File: src/rtl/dsi_arb_pkg.sv
// Shared types and constants for the DSI lane packet arbiter.
package dsi_arb_pkg;

    typedef enum logic [1:0] {ARB_IDLE, ARB_DRAIN, ARB_XFER, ARB_GAP} arb_state_t;

    localparam int   ARB_MAX_SRC   = 8;
    localparam int   ARB_CNT_W_DEF = 16;
    localparam logic MODE_LP       = 1'b1;
    localparam logic MODE_HS       = 1'b0;

endpackage

File: src/rtl/dsi_rr_pick.sv
// Combinational round-robin picker: first requester strictly after ptr, wrapping.
module dsi_rr_pick
    import dsi_arb_pkg::*;
#(
    parameter int N     = 2,
    parameter int IDX_W = 1
)
(
    input  logic [N-1:0]     req,
    input  logic [IDX_W-1:0] ptr,
    output logic [N-1:0]     onehot,
    output logic [IDX_W-1:0] idx,
    output logic             found
);

    localparam int unsigned NU = N;

    int unsigned cand;

    always_comb begin
        onehot = '0;
        idx    = '0;
        found  = 1'b0;
        cand   = 0;
        for (int unsigned k = 1; k <= ARB_MAX_SRC; k++) begin
            if (k <= NU) begin
                cand = 32'(ptr) + k;
                if (cand >= NU) cand = cand - NU;
                for (int unsigned i = 0; i < NU; i++) begin
                    if (!found && cand == i && req[i]) begin
                        found     = 1'b1;
                        onehot[i] = 1'b1;
                        idx       = IDX_W'(i);
                    end
                end
            end
        end
    end

endmodule

File: src/rtl/dsi_lane_packet_arbiter.sv
// Packet-atomic round-robin arbiter in front of the lane byte FIFO, with gap, drain and stall watchdog.
// Optional DSI_ARB_STATS_EN adds per-source packet counters and a stall event counter.
module dsi_lane_packet_arbiter
    import dsi_arb_pkg::*;
#(
    parameter int N_SRC = 2,
    parameter int CNT_W = ARB_CNT_W_DEF
)
(
    input  logic               clk,
    input  logic               rst,
    input  logic               enable,
    input  logic [CNT_W-1:0]   gap_cycles,
    input  logic [CNT_W-1:0]   stall_limit,
    input  logic [N_SRC-1:0]   src_valid,
    input  logic [8*N_SRC-1:0] src_data,
    input  logic [N_SRC-1:0]   src_last,
    input  logic [N_SRC-1:0]   src_lp,
    output logic [N_SRC-1:0]   src_ready,
    output logic [7:0]         fifo_wdata,
    output logic               fifo_lp,
    output logic               fifo_write,
    input  logic               fifo_full,
    input  logic               lane_busy,
    output logic [N_SRC-1:0]   grant,
    output logic               busy,
    output logic               err_stall
`ifdef DSI_ARB_STATS_EN
    ,
    output logic [16*N_SRC-1:0] pkt_count,
    output logic [15:0]         stall_count
`endif
);

    localparam int IDX_W = (N_SRC > 1) ? $clog2(N_SRC) : 1;

    arb_state_t       state, state_nxt;
    logic [N_SRC-1:0] grant_q;
    logic [IDX_W-1:0] gidx_q, rr_ptr;
    logic             pkt_lp, last_mode, last_mode_valid;
    logic [CNT_W-1:0] gap_cnt, stall_cnt;

    logic [N_SRC-1:0] pick_oh;
    logic [IDX_W-1:0] pick_idx;
    logic             pick_found;
    logic             sel_lp, g_valid, g_last, wr, pkt_done;
    logic [7:0]       g_data;

    dsi_rr_pick #(.N(N_SRC), .IDX_W(IDX_W)) u_pick (
        .req    (src_valid),
        .ptr    (rr_ptr),
        .onehot (pick_oh),
        .idx    (pick_idx),
        .found  (pick_found)
    );

    always_comb begin
        g_data = '0;
        for (int unsigned i = 0; i < N_SRC; i++) begin
            if (grant_q[i]) g_data = g_data | src_data[8*i +: 8];
        end
    end

    assign sel_lp   = |(src_lp & pick_oh);
    assign g_valid  = |(src_valid & grant_q);
    assign g_last   = |(src_last & grant_q);
    assign wr       = (state == ARB_XFER) && g_valid && !fifo_full;
    assign pkt_done = wr && g_last;
    assign grant    = grant_q;
    assign busy     = (state != ARB_IDLE);

    always_comb begin
        state_nxt  = state;
        src_ready  = '0;
        fifo_write = 1'b0;
        fifo_wdata = '0;
        fifo_lp    = 1'b0;
        err_stall  = 1'b0;
        unique case (state)
            ARB_IDLE: begin
                if (enable && pick_found) begin
                    // A mode switch must wait for the bridge to finish its burst.
                    if (last_mode_valid && (sel_lp != last_mode) && lane_busy) state_nxt = ARB_DRAIN;
                    else                                                     state_nxt = ARB_XFER;
                end
            end
            ARB_DRAIN: begin
                if (!lane_busy) state_nxt = ARB_XFER;
            end
            ARB_XFER: begin
                src_ready  = fifo_full ? '0 : grant_q;
                fifo_write = wr;
                fifo_wdata = g_data;
                fifo_lp    = (pkt_lp == MODE_LP);
                err_stall  = !wr && (stall_limit != '0) && (stall_cnt == stall_limit - CNT_W'(1));
                if (pkt_done) state_nxt = (gap_cycles == '0) ? ARB_IDLE : ARB_GAP;
            end
            ARB_GAP: begin
                if (gap_cnt <= CNT_W'(1)) state_nxt = ARB_IDLE;
            end
            default: state_nxt = ARB_IDLE;
        endcase
    end

    always_ff @(posedge clk) begin
        if (rst) begin
            state           <= ARB_IDLE;
            grant_q         <= '0;
            gidx_q          <= '0;
            rr_ptr          <= IDX_W'(N_SRC - 1);
            pkt_lp          <= MODE_HS;
            last_mode       <= MODE_HS;
            last_mode_valid <= 1'b0;
            gap_cnt         <= '0;
            stall_cnt       <= '0;
        end else begin
            state <= state_nxt;
            case (state)
                ARB_IDLE: begin
                    if (state_nxt != ARB_IDLE) begin
                        grant_q <= pick_oh;
                        gidx_q  <= pick_idx;
                        pkt_lp  <= sel_lp;
                    end
                end
                ARB_XFER: begin
                    if (wr)                 stall_cnt <= '0;
                    else if (stall_cnt != '1) stall_cnt <= stall_cnt + CNT_W'(1);
                    if (pkt_done) begin
                        grant_q         <= '0;
                        rr_ptr          <= gidx_q;
                        last_mode       <= pkt_lp;
                        last_mode_valid <= 1'b1;
                        gap_cnt         <= gap_cycles;
                        stall_cnt       <= '0;
                    end
                end
                ARB_GAP: gap_cnt <= gap_cnt - CNT_W'(1);
                default: ;
            endcase
        end
    end

`ifdef DSI_ARB_STATS_EN
    always_ff @(posedge clk) begin
        if (rst) begin
            pkt_count   <= '0;
            stall_count <= '0;
        end else begin
            for (int unsigned i = 0; i < N_SRC; i++) begin
                if (pkt_done && grant_q[i]) pkt_count[16*i +: 16] <= pkt_count[16*i +: 16] + 16'd1;
            end
            if (err_stall && stall_count != '1) stall_count <= stall_count + 16'd1;
        end
    end
`endif

endmodule

File: config.mk
export PLATFORM = ihp-sg13g2
export DESIGN_NAME = dsi_lane_packet_arbiter
export DESIGN_NICKNAME = d
export VERILOG_FILES = /design/src/rtl/dsi_arb_pkg.sv /design/src/rtl/dsi_rr_pick.sv /design/src/rtl/dsi_lane_packet_arbiter.sv
export SDC_FILE = /design/constraint.sdc
export NUM_CORES = 1
export LEC_CHECK = 0
export BUFFER_PORTS_ARGS = -buffer_cell sg13g2_buf_2
export CORE_ASPECT_RATIO = 0.75
export CORE_MARGIN = 20
export CORE_UTILIZATION = 30
export DETAILED_ROUTE_END_ITERATION = 8
export GPL_TIMING_DRIVEN = 1
export PLACE_DENSITY_LB_ADDON = 0.2
export SLEW_MARGIN = 10
export SYNTH_ARGS = -nofsm -noshare
export SYNTH_HDL_FRONTEND = slang
export SYNTH_SLANG_ARGS = --single-unit
File: constraint.sdc
create_clock -name clk -period 1.8 [get_ports clk]
set_clock_uncertainty 0.2 [all_clocks]
set_input_delay 0.36 -clock clk [delete_from_list [all_inputs] [get_ports clk]]
set_output_delay 0.36 -clock clk [all_outputs]
set_load 0.05 [all_outputs]
Word level (Yosys, flattened, before mapping)

Cells that the tools add are included.

Register bits after elaboration: 41
Bits of input ports: 59
Output and inout port bits: 16
Logic and storage cells: 105

Add/sub/neg operators: 7
$lt $le $gt $ge: 3
Equal/unequal tests: 10
Muxes and demuxes: 34
Bitwise logic cells: 4
Reductions and logical operators: 38

Operators by type and width:

| cell                                                                   | count |
|---|---|
| 32-bit by 1-bit == test with 1-bit output, second input constant       | 2 |
| 32-bit by 2-bit >= comparator with 1-bit output, second input constant | 2 |
| 32-bit logical NOT                                                     | 2 |
| 16-bit 2-to-1 mux                                                      | 4 |
| 32-bit 2-to-1 mux                                                      | 2 |
| 32-bit by 2-bit subtractor with 32-bit output, second input constant   | 2 |
| 16-bit one-hot mux with 2 select lines                                 | 1 |
| 16-bit by 1-bit subtractor with 16-bit output, second input constant   | 2 |
| 8-bit 2-to-1 mux                                                       | 3 |
| 2-bit 2-to-1 mux                                                       | 10 |
| 16-bit by 1-bit adder with 16-bit output, second input constant        | 1 |
| 16-bit == test                                                         | 1 |
| 16-bit by 1-bit <= comparator with 1-bit output, second input constant | 1 |
| 16-bit logical NOT                                                     | 1 |
| 16-bit != test, second input constant                                  | 1 |
| 16-bit nonzero test                                                    | 1 |
| 1-bit logical AND                                                      | 15 |
| 1-bit 2-to-1 mux                                                       | 12 |
| 8-bit bitwise OR                                                       | 1 |
| 2-bit one-hot mux with 4 select lines                                  | 1 |
| 2-bit AND reduction                                                    | 4 |
| 2-bit nonzero test                                                     | 4 |
| 2-bit bitwise AND                                                      | 3 |
| 2-bit OR reduction                                                     | 3 |
| 11 further kinds                                                       | 17 |

Depth between registers and ports, before layout

Gate-level depths: netlist of the first run.

Depth in word-level cells: 29
Depth in mapped cells: 9
Gate-level depth less buffers: 6

Cells and area by module

From an unflattened synthesis of the first run, not the netlist that was laid out.

Cell total of the unflattened synthesis: 420
Area, all modules: 5638.3 um^2

By module, submodules not included:

| module                  | instances | cells an instance | area each (um^2) | sequential area each (um^2) |
|---|---|---|---|---|
| dsi_lane_packet_arbiter | 1         | 414               | 5589.3           | 2008.5 |
| dsi_rr_pick             | 1         | 6                 | 49.0             | 0.0 |

Worst setup path after synthesis of the first run

OpenSTA, ideal clock, no wires.

Path kind: input to output
From: input port stall_limit[1]
To: output port err_stall
Arrival: 1501 ps
Data required time: 1240 ps
Setup slack: -261 ps
Cell stages on the path: 6
Path buffers: 0
Path through: nor4_2 nand4_1 nor3_2 xnor2_1 a221oi_1 nor4_2

Cells in the longest elaborated chain, start to end: 4
Elaborated cells between the ends (all ways): 6
Those cells by class: add/sub: 1; eq/ne: 1; mux: 1; reduce/logical: 3

RTL lines:

| item                                                                                 | line                          | source |
|---|---|---|
| start, declared                                                                      | dsi_lane_packet_arbiter.sv:14 | `input logic [CNT_W-1:0] stall_limit,` |
| 16-bit by 1-bit subtractor with 16-bit output or 16-bit nonzero test (tied branches) | dsi_lane_packet_arbiter.sv:95 | `err_stall = !wr && (stall_limit != '0) && (stall_cnt == stall_limit - CNT_W'(1));` |
| 16-bit == test or 1-bit logical AND (tied branches)                                  | dsi_lane_packet_arbiter.sv:95 |  |
| 1-bit logical AND *                                                                  | dsi_lane_packet_arbiter.sv:95 |  |
| 1-bit 2-to-1 mux *                                                                   | dsi_lane_packet_arbiter.sv:79 | `unique case (state)` |
| end, declared                                                                        | dsi_lane_packet_arbiter.sv:27 | `output logic err_stall` |

Every way passes the cells marked *; elsewhere a longest branch is shown, timed or not.

Worst setup path in the final report of the first run

From: input port stall_limit[2]
To: output port err_stall

Same word-level chain as after synthesis.

==> summary.md, run 1 <==
| Metric | Value |
|---|---|
| Run status | finished, violations left |
| Failing checks | setup timing |
| Least-Margin Pin Slew | 301.6 ps |
| Count of final setup violators | 1 |
| Overall power | 0.002123 W |
| RR Startpoint | state[0]$_SDFF_PP0_ |
| Die Area | 31610 sq um |
| Critical path data required time | 1240 ps |
| Insertion delay to the later sink of the worst-skew pair | 170 ps |
| Yosys cell types | 38 |
| Share of cells above drive strength 1 | 0.1849 |
| Post-Place Worst Slack | -363.2 ps |
| Dpl cell area | 6895 sq um |
| Inserted Diodes | 0 |
| Syn Inst Count | 409 |
| Post-route ant nets | 0 |
| WL final | 13.28 mm |
| Vias per cell | 5.697 |
| Hold Fails Final Rpt | 0 |
| Total grt overflow | 0 |
| Pwr/cell area | 293.2 nW/um^2 |
| Critical path class | in -> out |
| CTS Buffer Depth | 2 |
| Clock transition at path regs | 30 ps |
| Ports | 75 |
| CP arrival | 1570 ps |
| Crit path from | stall_limit[2] |
| Critical path capture point type | primary output |
| Row cnt | 30 |
| Startpoint types | input pin |
| Finished Cell Area | 7241 sq um |
| Yosys reg bits | 41 |
| GRT Util Overall | 0.05666 |
| Routed wire per std cell | 22.74 um |
| Ranking of synthesized cells by area | dfrbpq_1 35%, nor2_1 6.7%, o21ai_1 5.0%, a21oi_1 4.6%, a22oi_1 4.4% |
| RSZ-0062 raised after global routing | true |
| Sink Count | 41 |
| Tapcells | 0 |
| Pleak | 698.5 nW |
| Die X | 198.7 um |
| Largest net degree at the start of global routing | 9 |
| H-Tree Depth | 3 |
| First-pass GRT wire length | 20.90 mm |
| Vias in the first global route | 3513 |
| CTS Hold Buffers Added | 0 |
| Metal4 WL post-DR | 135 um |
| Wire length on Metal2 | 6.185 mm |
| Final worst-path cycle share | 1.186 |
| Detailed Place HPWL | 11.02 mm |
| Pins Over Slew Limit | 0 |
| Max cap viols | 0 |
| Achievable Freq | 0.4684 GHz |
| Min-delay src | last_mode_valid$_SDFFE_PP0P_ |
| Initial antenna violation count | 0 |
| Buffers on Ports | 74 |
| Die Y | 159.1 um |
| VDD IR max | 4.189 mV |
| Sequential area share after synthesis | 0.3543 |
| DRC violation count after routing | 0 |
| CTS Buf Count | 9 |
| Min cycle time layout | 2135 ps |
| Max-fanout violation count | 0 |
| DRT iter0 DRCs | 129 |
| GPL Wtd Cong | 0.5679 |
| Yosys warnings | 1 |
| Cell Area, Synth | 5670 sq um |
| Largest area contributor in the netlist | dfrbpq_1 |
| Final Util | 0.4031 |
| Synthesis-to-layout area growth | 27.71% |
| Core ar. | 17960 sq um |
| Root buffer cell | buf_8 |
| Area share of the largest cell type after synthesis | 0.3543 |
| Via Count | 3327 |
| DRT Pass-1 Iters | 4 |
| Final net count | 638 |
| Metal3 routed wirelength | 6.960 mm |
| Initial Utilization | 0.3157 |
| Crit path max fanout | 3 |
| Rel. slew slack | 0.8797 |
| Final critical-path setup slack | -334.7 ps |
| Average size of a mapped cell | 13.86 sq um |
| Fill cells | 1165 |
| Hold Slack | 105.2 ps |
| CTS tree | built |
| Min-delay worst type | reg -> reg |
## final cells by class
class	count	area [sq um]	share of cell area
Multi-Input combinational cell	316	3271	0.4518
Sequential cell	41	2009	0.2774
Timing Repair Buffer	148	1292	0.1784
Tie cell	41	297.6	0.04109
Clock buffer	9	212.3	0.02932
Inverter	22	121.6	0.01679
Clock inverter	7	38.10	0.005262
## kinds of logic (layout without fill, tap and decap cells)
logic type             after synthesis  in the layout  share of synthesized area
buffers and inverters               51            186                    0.06849
flip-flops                          41             41                     0.3543
AO/OA/AOI/OAI                       99             99                     0.1784
AND/OR/NAND/NOR                    189            189                     0.3181
multiplexers                        11             11                    0.03585
other                                1             41                   0.001280
XOR/XNOR                            17             17                    0.04353
## state kept, by name, summed over array words and instances (netlist names)
register	count
last_mode	1
state	2
stall_cnt	16
pkt_lp	1
gidx_q	1
grant	2
last_mode_valid	1
rr_ptr	1
gap_cnt	16
## metal layers
| layer | part of all wire | up-vias | global-route usage |
|---|---|---|---|
| Metal4 | 0.010 | 0 | 0 |
| Metal2 | 0.47 | 1494 | 0.1174 |
| Metal1 | - | 1799 | - |
| Metal3 | 0.52 | 34 | 0.1094 |
| Metal5 | 0 | - | 0 |
## worst max-delay path: stages
cell	delay [ps]
buf_2	70
buf_2	80
or4_2	230
or4_1	200
a21o_1	140
a21oi_2	90
o21ai_1	80
nor4_2	190
buf_8	130
## stage by stage
stage	instances	setup TNS, ps
after floorplan	449	-260.8
after global placement	565	-346.3
after detailed placement	565	-363.2
after CTS	584	-328.9
after global routing	584	-438.9
final	584	-334.7
## cells in the mapped netlist, drive strengths merged
cell type and instances:
a21o 8, a21oi 30, a221oi 7, a22oi 23, and2 9, and3 4, and4 2, buf 29
dfrbpq 41, inv 22, mux2 11, nand2 18, nand2b 12, nand3 16, nand3b 3, nand4 13
nor2 53, nor2b 8, nor3 22, nor4 17, o21ai 31, or2 6, or3 3, or4 3
tiehi 1, xnor2 12, xor2 5
## worst paths after layout
path / endpoint / slack [ps] / depth (start not counted)
max: err_stall / -330 / 9
min: last_mode_valid$_SDFFE_PP0P_ / 110 / 2
max reg2reg: state[1]$_SDFF_PP0_ / 160 / 8
min reg2reg: last_mode_valid$_SDFFE_PP0P_ / 110 / 2
## cell usage in the layout (no fill, tap or decap), types with 2 or more instances in the layout
master | Yosys | layout
buf_2 | 13 | 77
buf_1 | 14 | 67
nor2_1 | 52 | 52
dfrbpq_1 | 41 | 41
tiehi | 1 | 41
o21ai_1 | 31 | 31
inv_1 | 21 | 28
a21oi_1 | 29 | 28
a22oi_1 | 23 | 23
nor3_1 | 19 | 19
nand2_1 | 18 | 18
nand3_1 | 16 | 16
nand4_1 | 13 | 13
xnor2_1 | 12 | 12
nand2b_1 | 11 | 11
nor4_1 | 11 | 11
buf_8 | 2 | 11
and2_1 | 9 | 9
mux2_1 | 9 | 9
nor2b_1 | 8 | 8
a21o_1 | 8 | 8
a221oi_1 | 7 | 7
or2_1 | 6 | 6
nor4_2 | 6 | 6
xor2_1 | 5 | 5
and3_1 | 4 | 4
nand3b_1 | 3 | 3
nor3_2 | 3 | 3
or3_1 | 2 | 2
or4_1 | 2 | 2
a21oi_2 | 1 | 2
mux2_2 | 2 | 2
and4_1 | 2 | 2
## where the power goes
| part | total, W | internal [W] | switching (W) |
|---|---|---|---|
| Combinational | 0.000239 | 0.000104 | 0.000134 |
| Sequential | 0.00125 | 0.00124 | 0.00000520 |
| Clock | 0.000635 | 0.000379 | 0.000256 |
| Total | 0.00212 | 0.00173 | 0.000395 |
## what timing repair did
item                       CTS  global route
setup endpoints to repair    2             1
setup buffers                3             0
resized for setup            7             1
pin swaps                   10             3
Power figures use the tool's default switching activity.
==> run 2: changes to the inputs <==
Settings changed: CORE_UTILIZATION 30 to 25.
==> summary.md, run 2 (synthesis gave the netlist of run 1 again) <==
| Metric | Value |
|---|---|
| Final critical-path setup slack | -320.4 ps (+14.33 ps) |
| Achievable Freq | 0.4716 GHz (+0.68%) |
| Pins Over Slew Limit | 0 (unchanged) |
| First-pass GRT wire length | 21.33 mm (+2.1%) |
| Run status | finished, violations left |
| Final Util | 0.3385 (-0.06468) |
| Initial Utilization | 0.2623 (-0.05334) |
| Largest net degree at the start of global routing | 9 (unchanged) |
| Metal4 WL post-DR | 131 um (-3.0%) |
| Dpl cell area | 6904 sq um (+0.13%) |
| Commonest cells after routing, fill and taps aside | 77 x buf_1, 72 x buf_2, 52 x nor2_1 |
| Die Area | 36450 sq um (+15%) |
| Final worst-path cycle share | 1.178 (-0.007963) |
| Detailed Place HPWL | 11.41 mm (+3.5%) |
| Most common cell after layout, fill and taps aside | buf_1 |
| Register Area | 2009 sq um (unchanged) |
| DRT iter0 DRCs | 150 (+16%) |
| Insertion delay to the later sink of the worst-skew pair | 170 ps (about the same) |
| Core ar. | 21610 sq um (+20%) |
| Critical path capture point type | primary output |
| CP arrival | 1560 ps (about the same) |
| Area of the multi-input gates | 3273 sq um (about the same) |
| Hold Slack | 97.05 ps (-8.116 ps) |
| CTS tree | built |
| RSZ-0062 raised after global routing | true |
| Startpoint types | input pin |
| Most frequent CP cell | buf_1 |
| Tapcells | 0 (unchanged) |
| DRT Pass-1 Iters | 4 (unchanged) |
| Min-delay worst type | reg -> reg |
| Root buffer cell | buf_8 |
| Setup TNS | -320.4 ps (+14.33 ps) |
| Vias per cell | 5.656 (-0.72%) |
| VDD IR max | 4.447 mV (+6.2%) |
| DRC violation count after routing | 0 (unchanged) |
| CTS Hold Buffers Added | 0 (unchanged) |
| Hold Fails Final Rpt | 0 (unchanged) |
| Pleak | 924.0 nW (+32%) |
| Largest regs | gap_cnt x16, stall_cnt x16 |
| Max-fanout violation count | 0 (unchanged) |
| Initial antenna violation count | 0 (unchanged) |
| Buffers on Ports | 74 (unchanged) |
| Final net count | 644 (+0.94%) |
| H-Tree Depth | 3 (unchanged) |
| Buf/Inv on CP | 5 (+2) |
| Finished Cell Area | 7316 sq um (+1.0%) |
| Die X | 213.9 um (+7.6%) |
| Crit path largest cell delay | 210 ps (-20 ps) |
| WL final | 13.55 mm (+2.0%) |
| Clock transition at path regs | 30 ps (about the same) |
| Sink Count | 41 (unchanged) |
| Share of cells above drive strength 1 | 0.1763 (-0.008660) |
| CTS Buffer Depth | 2 (unchanged) |
| Failing checks | setup timing |
| Least-Margin Pin Slew | 302.5 ps (+0.8492 ps) |
| Post-route ant nets | 0 (unchanged) |
| Count of final setup violators | 1 (unchanged) |
| GRT Util Overall | 0.05018 (-0.006475) |
| Worst-path cell chain | buf_16, nor4_2, buf_1, buf_1, nand3_1, buf_1, xnor2_1, nand4_1, nor4_2, buf_8 |
| GPL Wtd Cong | 0.5291 (-6.8%) |
| Crit path max fanout | 3 (unchanged) |
| Rel. slew slack | 0.8794 (about the same) |
| Critical-path top delay cell | nor4_2 |
| Via Count | 3337 (+0.30%) |
| Critical path class | in -> out |
| Metal3 routed wirelength | 7.091 mm (+1.9%) |
| Row cnt | 33 (+10%) |
| Synthesis-to-layout area growth | 29.02% |
| Wire length on Metal2 | 6.329 mm (+2.3%) |
| Vias in the first global route | 3550 (+1.1%) |
| Ports | 75 (unchanged) |
| Top delay family on crit path | simple AND/OR/NAND/NOR gates |
| Inserted Diodes | 0 (unchanged) |
| Critical path data required time | 1240 ps (about the same) |
| Max cap viols | 0 (unchanged) |
| CTS Buf Count | 9 (unchanged) |
| Min cycle time layout | 2120 ps (-14.33 ps) |
| Pwr/cell area | 292.5 nW/um^2 (-0.24%) |
| Fill cells | 1446 (+24%) |
| Die Y | 170.4 um (+7.1%) |
| Total grt overflow | 0 (unchanged) |
| Routed wire per std cell | 22.97 um (+1.0%) |
==> run 2: cell types whose count changed in the layout (fill, tap and decap cells not counted), sizes merged <==
cell  previous run  this run
buf            157       163
==> run 2: metrics by stage <==
step / power (W) / setup slack (ps) / cells
finish: 0.002140 / -320.4 / 590
floorplan: 0.001381 / -260.8 / 449
global placement: 0.001491 / -340.9 / 567
global route: 0.002230 / -452.3 / 590
detailed placement: 0.001493 / -372.3 / 567
CTS: 0.002162 / -312.1 / 590
==> run 2: layout make-up <==
class | instances | area share
timing repair buffer | 154 | 0.1865
clock inverter | 7 | 0.005208
sequential | 41 | 0.2746
tie | 41 | 0.04067
inverter | 22 | 0.01662
multi-input combinational | 316 | 0.4474
clock buffer | 9 | 0.02902
==> run 2: worst reg2reg max path, stage by stage, from the launching register on <==
cell and delay [ps]:
dfrbpq_1 200, buf_1 130, nand4_1 130, buf_1 150, nor4_2 240, and2_1 200
and4_1 180, nor3_1 50
==> run 2: repair_timing <==
action / 4_1_cts / 5_1_grt
resized for setup: 7 / 2
endpoints found under the setup margin: 2 / 1
pin swaps: 5 / 5
setup buffers: 7 / 0
gates cloned: 0 / 0
==> run 2: final timing paths <==
path                                  endpoint                    startpoint  slack (ps)  cells past startpoint
setup / recovery                     err_stall                stall_limit[2]        -320                     10
hold / removal    last_mode_valid$_SDFFE_PP0P_  last_mode_valid$_SDFFE_PP0P_         100                      2
setup reg to reg    stall_cnt[14]$_SDFFE_PP0P_     stall_cnt[1]$_SDFFE_PP0P_         200                      7
hold reg to reg   last_mode_valid$_SDFFE_PP0P_  last_mode_valid$_SDFFE_PP0P_         100                      2
==> run 2: power breakdown <==
| part | internal, W | switching, W |
|---|---|---|
| combinational | 0.000109 | 0.000136 |
| clock | 0.000379 | 0.000266 |
| sequential | 0.00124 | 0.00000468 |
| total | 0.00173 | 0.000406 |
==> run 2: metal layers <==
layer / global-route usage / part of all wire / vias to the layer above
Metal1: - / - / 1811
Metal2: 0.1099 / 0.47 / 1495
Metal3: 0.09239 / 0.52 / 31
Metal4: 0 / 0.0097 / 0
Metal5: 0 / 0 / -
==> run 3: changes to the inputs <==
Settings changed: CAP_MARGIN set to 40.
Clock period 1.8 ns to 2.73 ns, I/O delays scaled along.
==> summary.md, run 3 (synthesis gave the netlist of run 1 again) <==
| Metric | Value |
|---|---|
| Insertion delay to the later sink of the worst-skew pair | 180 ps (about the same) |
| Initial Utilization | 0.2623 (unchanged) |
| Pwr/cell area | 206.3 nW/um^2 (-29%) |
| Synthesis-to-layout area growth | 19.14% |
| Initial antenna violation count | 0 (unchanged) |
| Pint | 0.001125 W (-35%) |
| Overall power | 0.001394 W (-35%) |
| Total grt overflow | 0 (unchanged) |
| Routed wire per std cell | 25.04 um (+9.0%) |
| Pins Over Slew Limit | 0 (unchanged) |
| Die Area | 36450 sq um (unchanged) |
| Setup TNS | 0 ps (+320.4 ps) |
| GPL Wtd Cong | 0.5400 (+2.1%) |
| DRT iter0 DRCs | 110 (-27%) |
| Ports | 75 (unchanged) |
| Min cycle time layout | 2585 ps |
| Combinational group share of total power | 0.099 (-0.016) |
| Switching pwr | 0.0002674 W (-34%) |
| RSZ-0062 raised after global routing | false |
| Run status | complete, no violations |
| Startpoint types | input pin |
| Buffers on Ports | 74 (unchanged) |
| Crit path max fanout | 5 (+2) |
| Vias per cell | 5.953 (+5.2%) |
| Vias in the first global route | 3312 (-6.7%) |
| Row cnt | 33 (unchanged) |
| Pleak | 948.9 nW (+2.7%) |
| Die X | 213.9 um (unchanged) |
| Commonest cells after routing, fill and taps aside | 75 x buf_2, 52 x nor2_1, 41 x dfrbpq_1, 41 x tiehi, 31 x o21ai_1 |
| DRT Pass-1 Iters | 4 (unchanged) |
| Wire length on Metal2 | 6.184 mm (-2.3%) |
| Critical path class | in -> out |
| Switching part of the total | 0.1919 (+0.001896) |
| Postcts setup bufs | 0 (-7) |
| Metal3 routed wirelength | 6.952 mm (-2.0%) |
| Clock transition at path regs | 30 ps (about the same) |
| Detailed Place HPWL | 10.82 mm (-5.2%) |
| Inserted Diodes | 0 (unchanged) |
| Post-route ant nets | 0 (unchanged) |
| WL final | 13.24 mm (-2.3%) |
| Power share of the clock group | 0.309 (+0.007) |
| CTS tree | built |
| GRT Util Overall | 0.04921 (-0.0009692) |
| Max-fanout violation count | 0 (unchanged) |
| Hold Fails Final Rpt | 0 (unchanged) |
| Core ar. | 21610 sq um (unchanged) |
| H-Tree Depth | 3 (unchanged) |
| Die Y | 170.4 um (unchanged) |
| Fill cells | 1470 (+1.7%) |
| Post_cts resized | 0 (-7) |
| VDD IR max | 2.700 mV (-39%) |
| DRC violation count after routing | 0 (unchanged) |
| Sequential Power Share | 0.593 (+0.010) |
| Via Count | 3149 (-5.6%) |
| Share of cells above drive strength 1 | 0.1909 (+0.01466) |
| Most common cell after layout, fill and taps aside | buf_2 |
| CP arrival | 1840 ps (+280 ps) |
| Least-Margin Pin Slew | 343.2 ps (+40.74 ps) |
| Root buffer cell | buf_8 |
| Critical path capture point type | primary output |
| Final worst-path cycle share | 0.9470 |
| Final net count | 583 (-9.5%) |
| Min-delay worst type | reg -> reg |
| Largest net degree at the start of global routing | 9 (unchanged) |
| Rel. slew slack | 0.8631 (-0.01625) |
| Max cap viols | 0 (unchanged) |
| Largest regs | gap_cnt x16, stall_cnt x16 |
| Tapcells | 0 (unchanged) |
| Metal4 WL post-DR | 107 um (-18%) |
| Count of final setup violators | 0 (-1) |
| First-pass GRT wire length | 20.69 mm (-3.0%) |
| Critical path data required time | 1980 ps (+740 ps) |
| CTS Buf Count | 9 (unchanged) |
| Sink Count | 41 (unchanged) |
| CTS Hold Buffers Added | 0 (unchanged) |
| Achievable Freq | 0.3868 GHz |
| CTS Buffer Depth | 2 (unchanged) |
run 3: cell count changes in the layout (fill, tap and decap cells not counted), sizes merged:
cell	previous run	this run
buf	163	102
run 3: final timing paths:
check	startpoint	depth (start not counted)	slack, ps	endpoint
setup / recovery	src_valid[1]	8	140	err_stall
hold / removal	gidx_q$_SDFFE_PP0P_	2	100	gidx_q$_SDFFE_PP0P_
hold reg to reg	gidx_q$_SDFFE_PP0P_	2	100	gidx_q$_SDFFE_PP0P_
setup reg to reg	grant[1]$_SDFFE_PP0P_	7	1010	gap_cnt[14]$_SDFFE_PP0P_
run 3: layer usage:
metal	global-route usage	vias to the layer above	part of all wire
Metal1	-	1684	-
Metal2	0.1057	1426	0.47
Metal3	0.09220	39	0.52
Metal4	0	0	0.0081
Metal5	0	-	0
run 3: layout make-up:
class / instances / area (sq um) / area share
inverter: 22 / 121.6 / 0.01800
multi-input combinational: 316 / 3266 / 0.4835
clock buffer: 9 / 212.3 / 0.03143
sequential: 41 / 2009 / 0.2973
clock inverter: 7 / 38.10 / 0.005641
tie: 41 / 297.6 / 0.04405
timing repair buffer: 93 / 811.0 / 0.1201
run 3: power by group through the flow:
stage                logic, W  registers [W]  clock network, W
floorplan           0.0000776       0.000833                 0
global placement     0.000135       0.000834                 0
detailed placement   0.000136       0.000834                 0
CTS                  0.000137       0.000826          0.000446
global route         0.000153       0.000826          0.000468
finish               0.000137       0.000826          0.000430
run 3: critical path: stages:
cell,delay [ps]
buf_2,70
a22oi_1,180
nor2_1,140
nand2b_1,170
nor4_1,160
nand4_1,210
nor4_2,180
buf_2,180
run 3: through the flow:
step                instances  hold slack (ps)  worst slack, ps  instance area [sq um]  utilization
detailed placement        511            93.14            36.10                   6488       0.3002
finish                    529            97.87            144.7                   6755       0.3125
global route              529            115.0            29.87                   6755       0.3125
global placement          511            90.76            123.9                   6488       0.3002
floorplan                 449            74.03            297.3                   5960            -
CTS                       527            101.6            31.33                   6739       0.3118
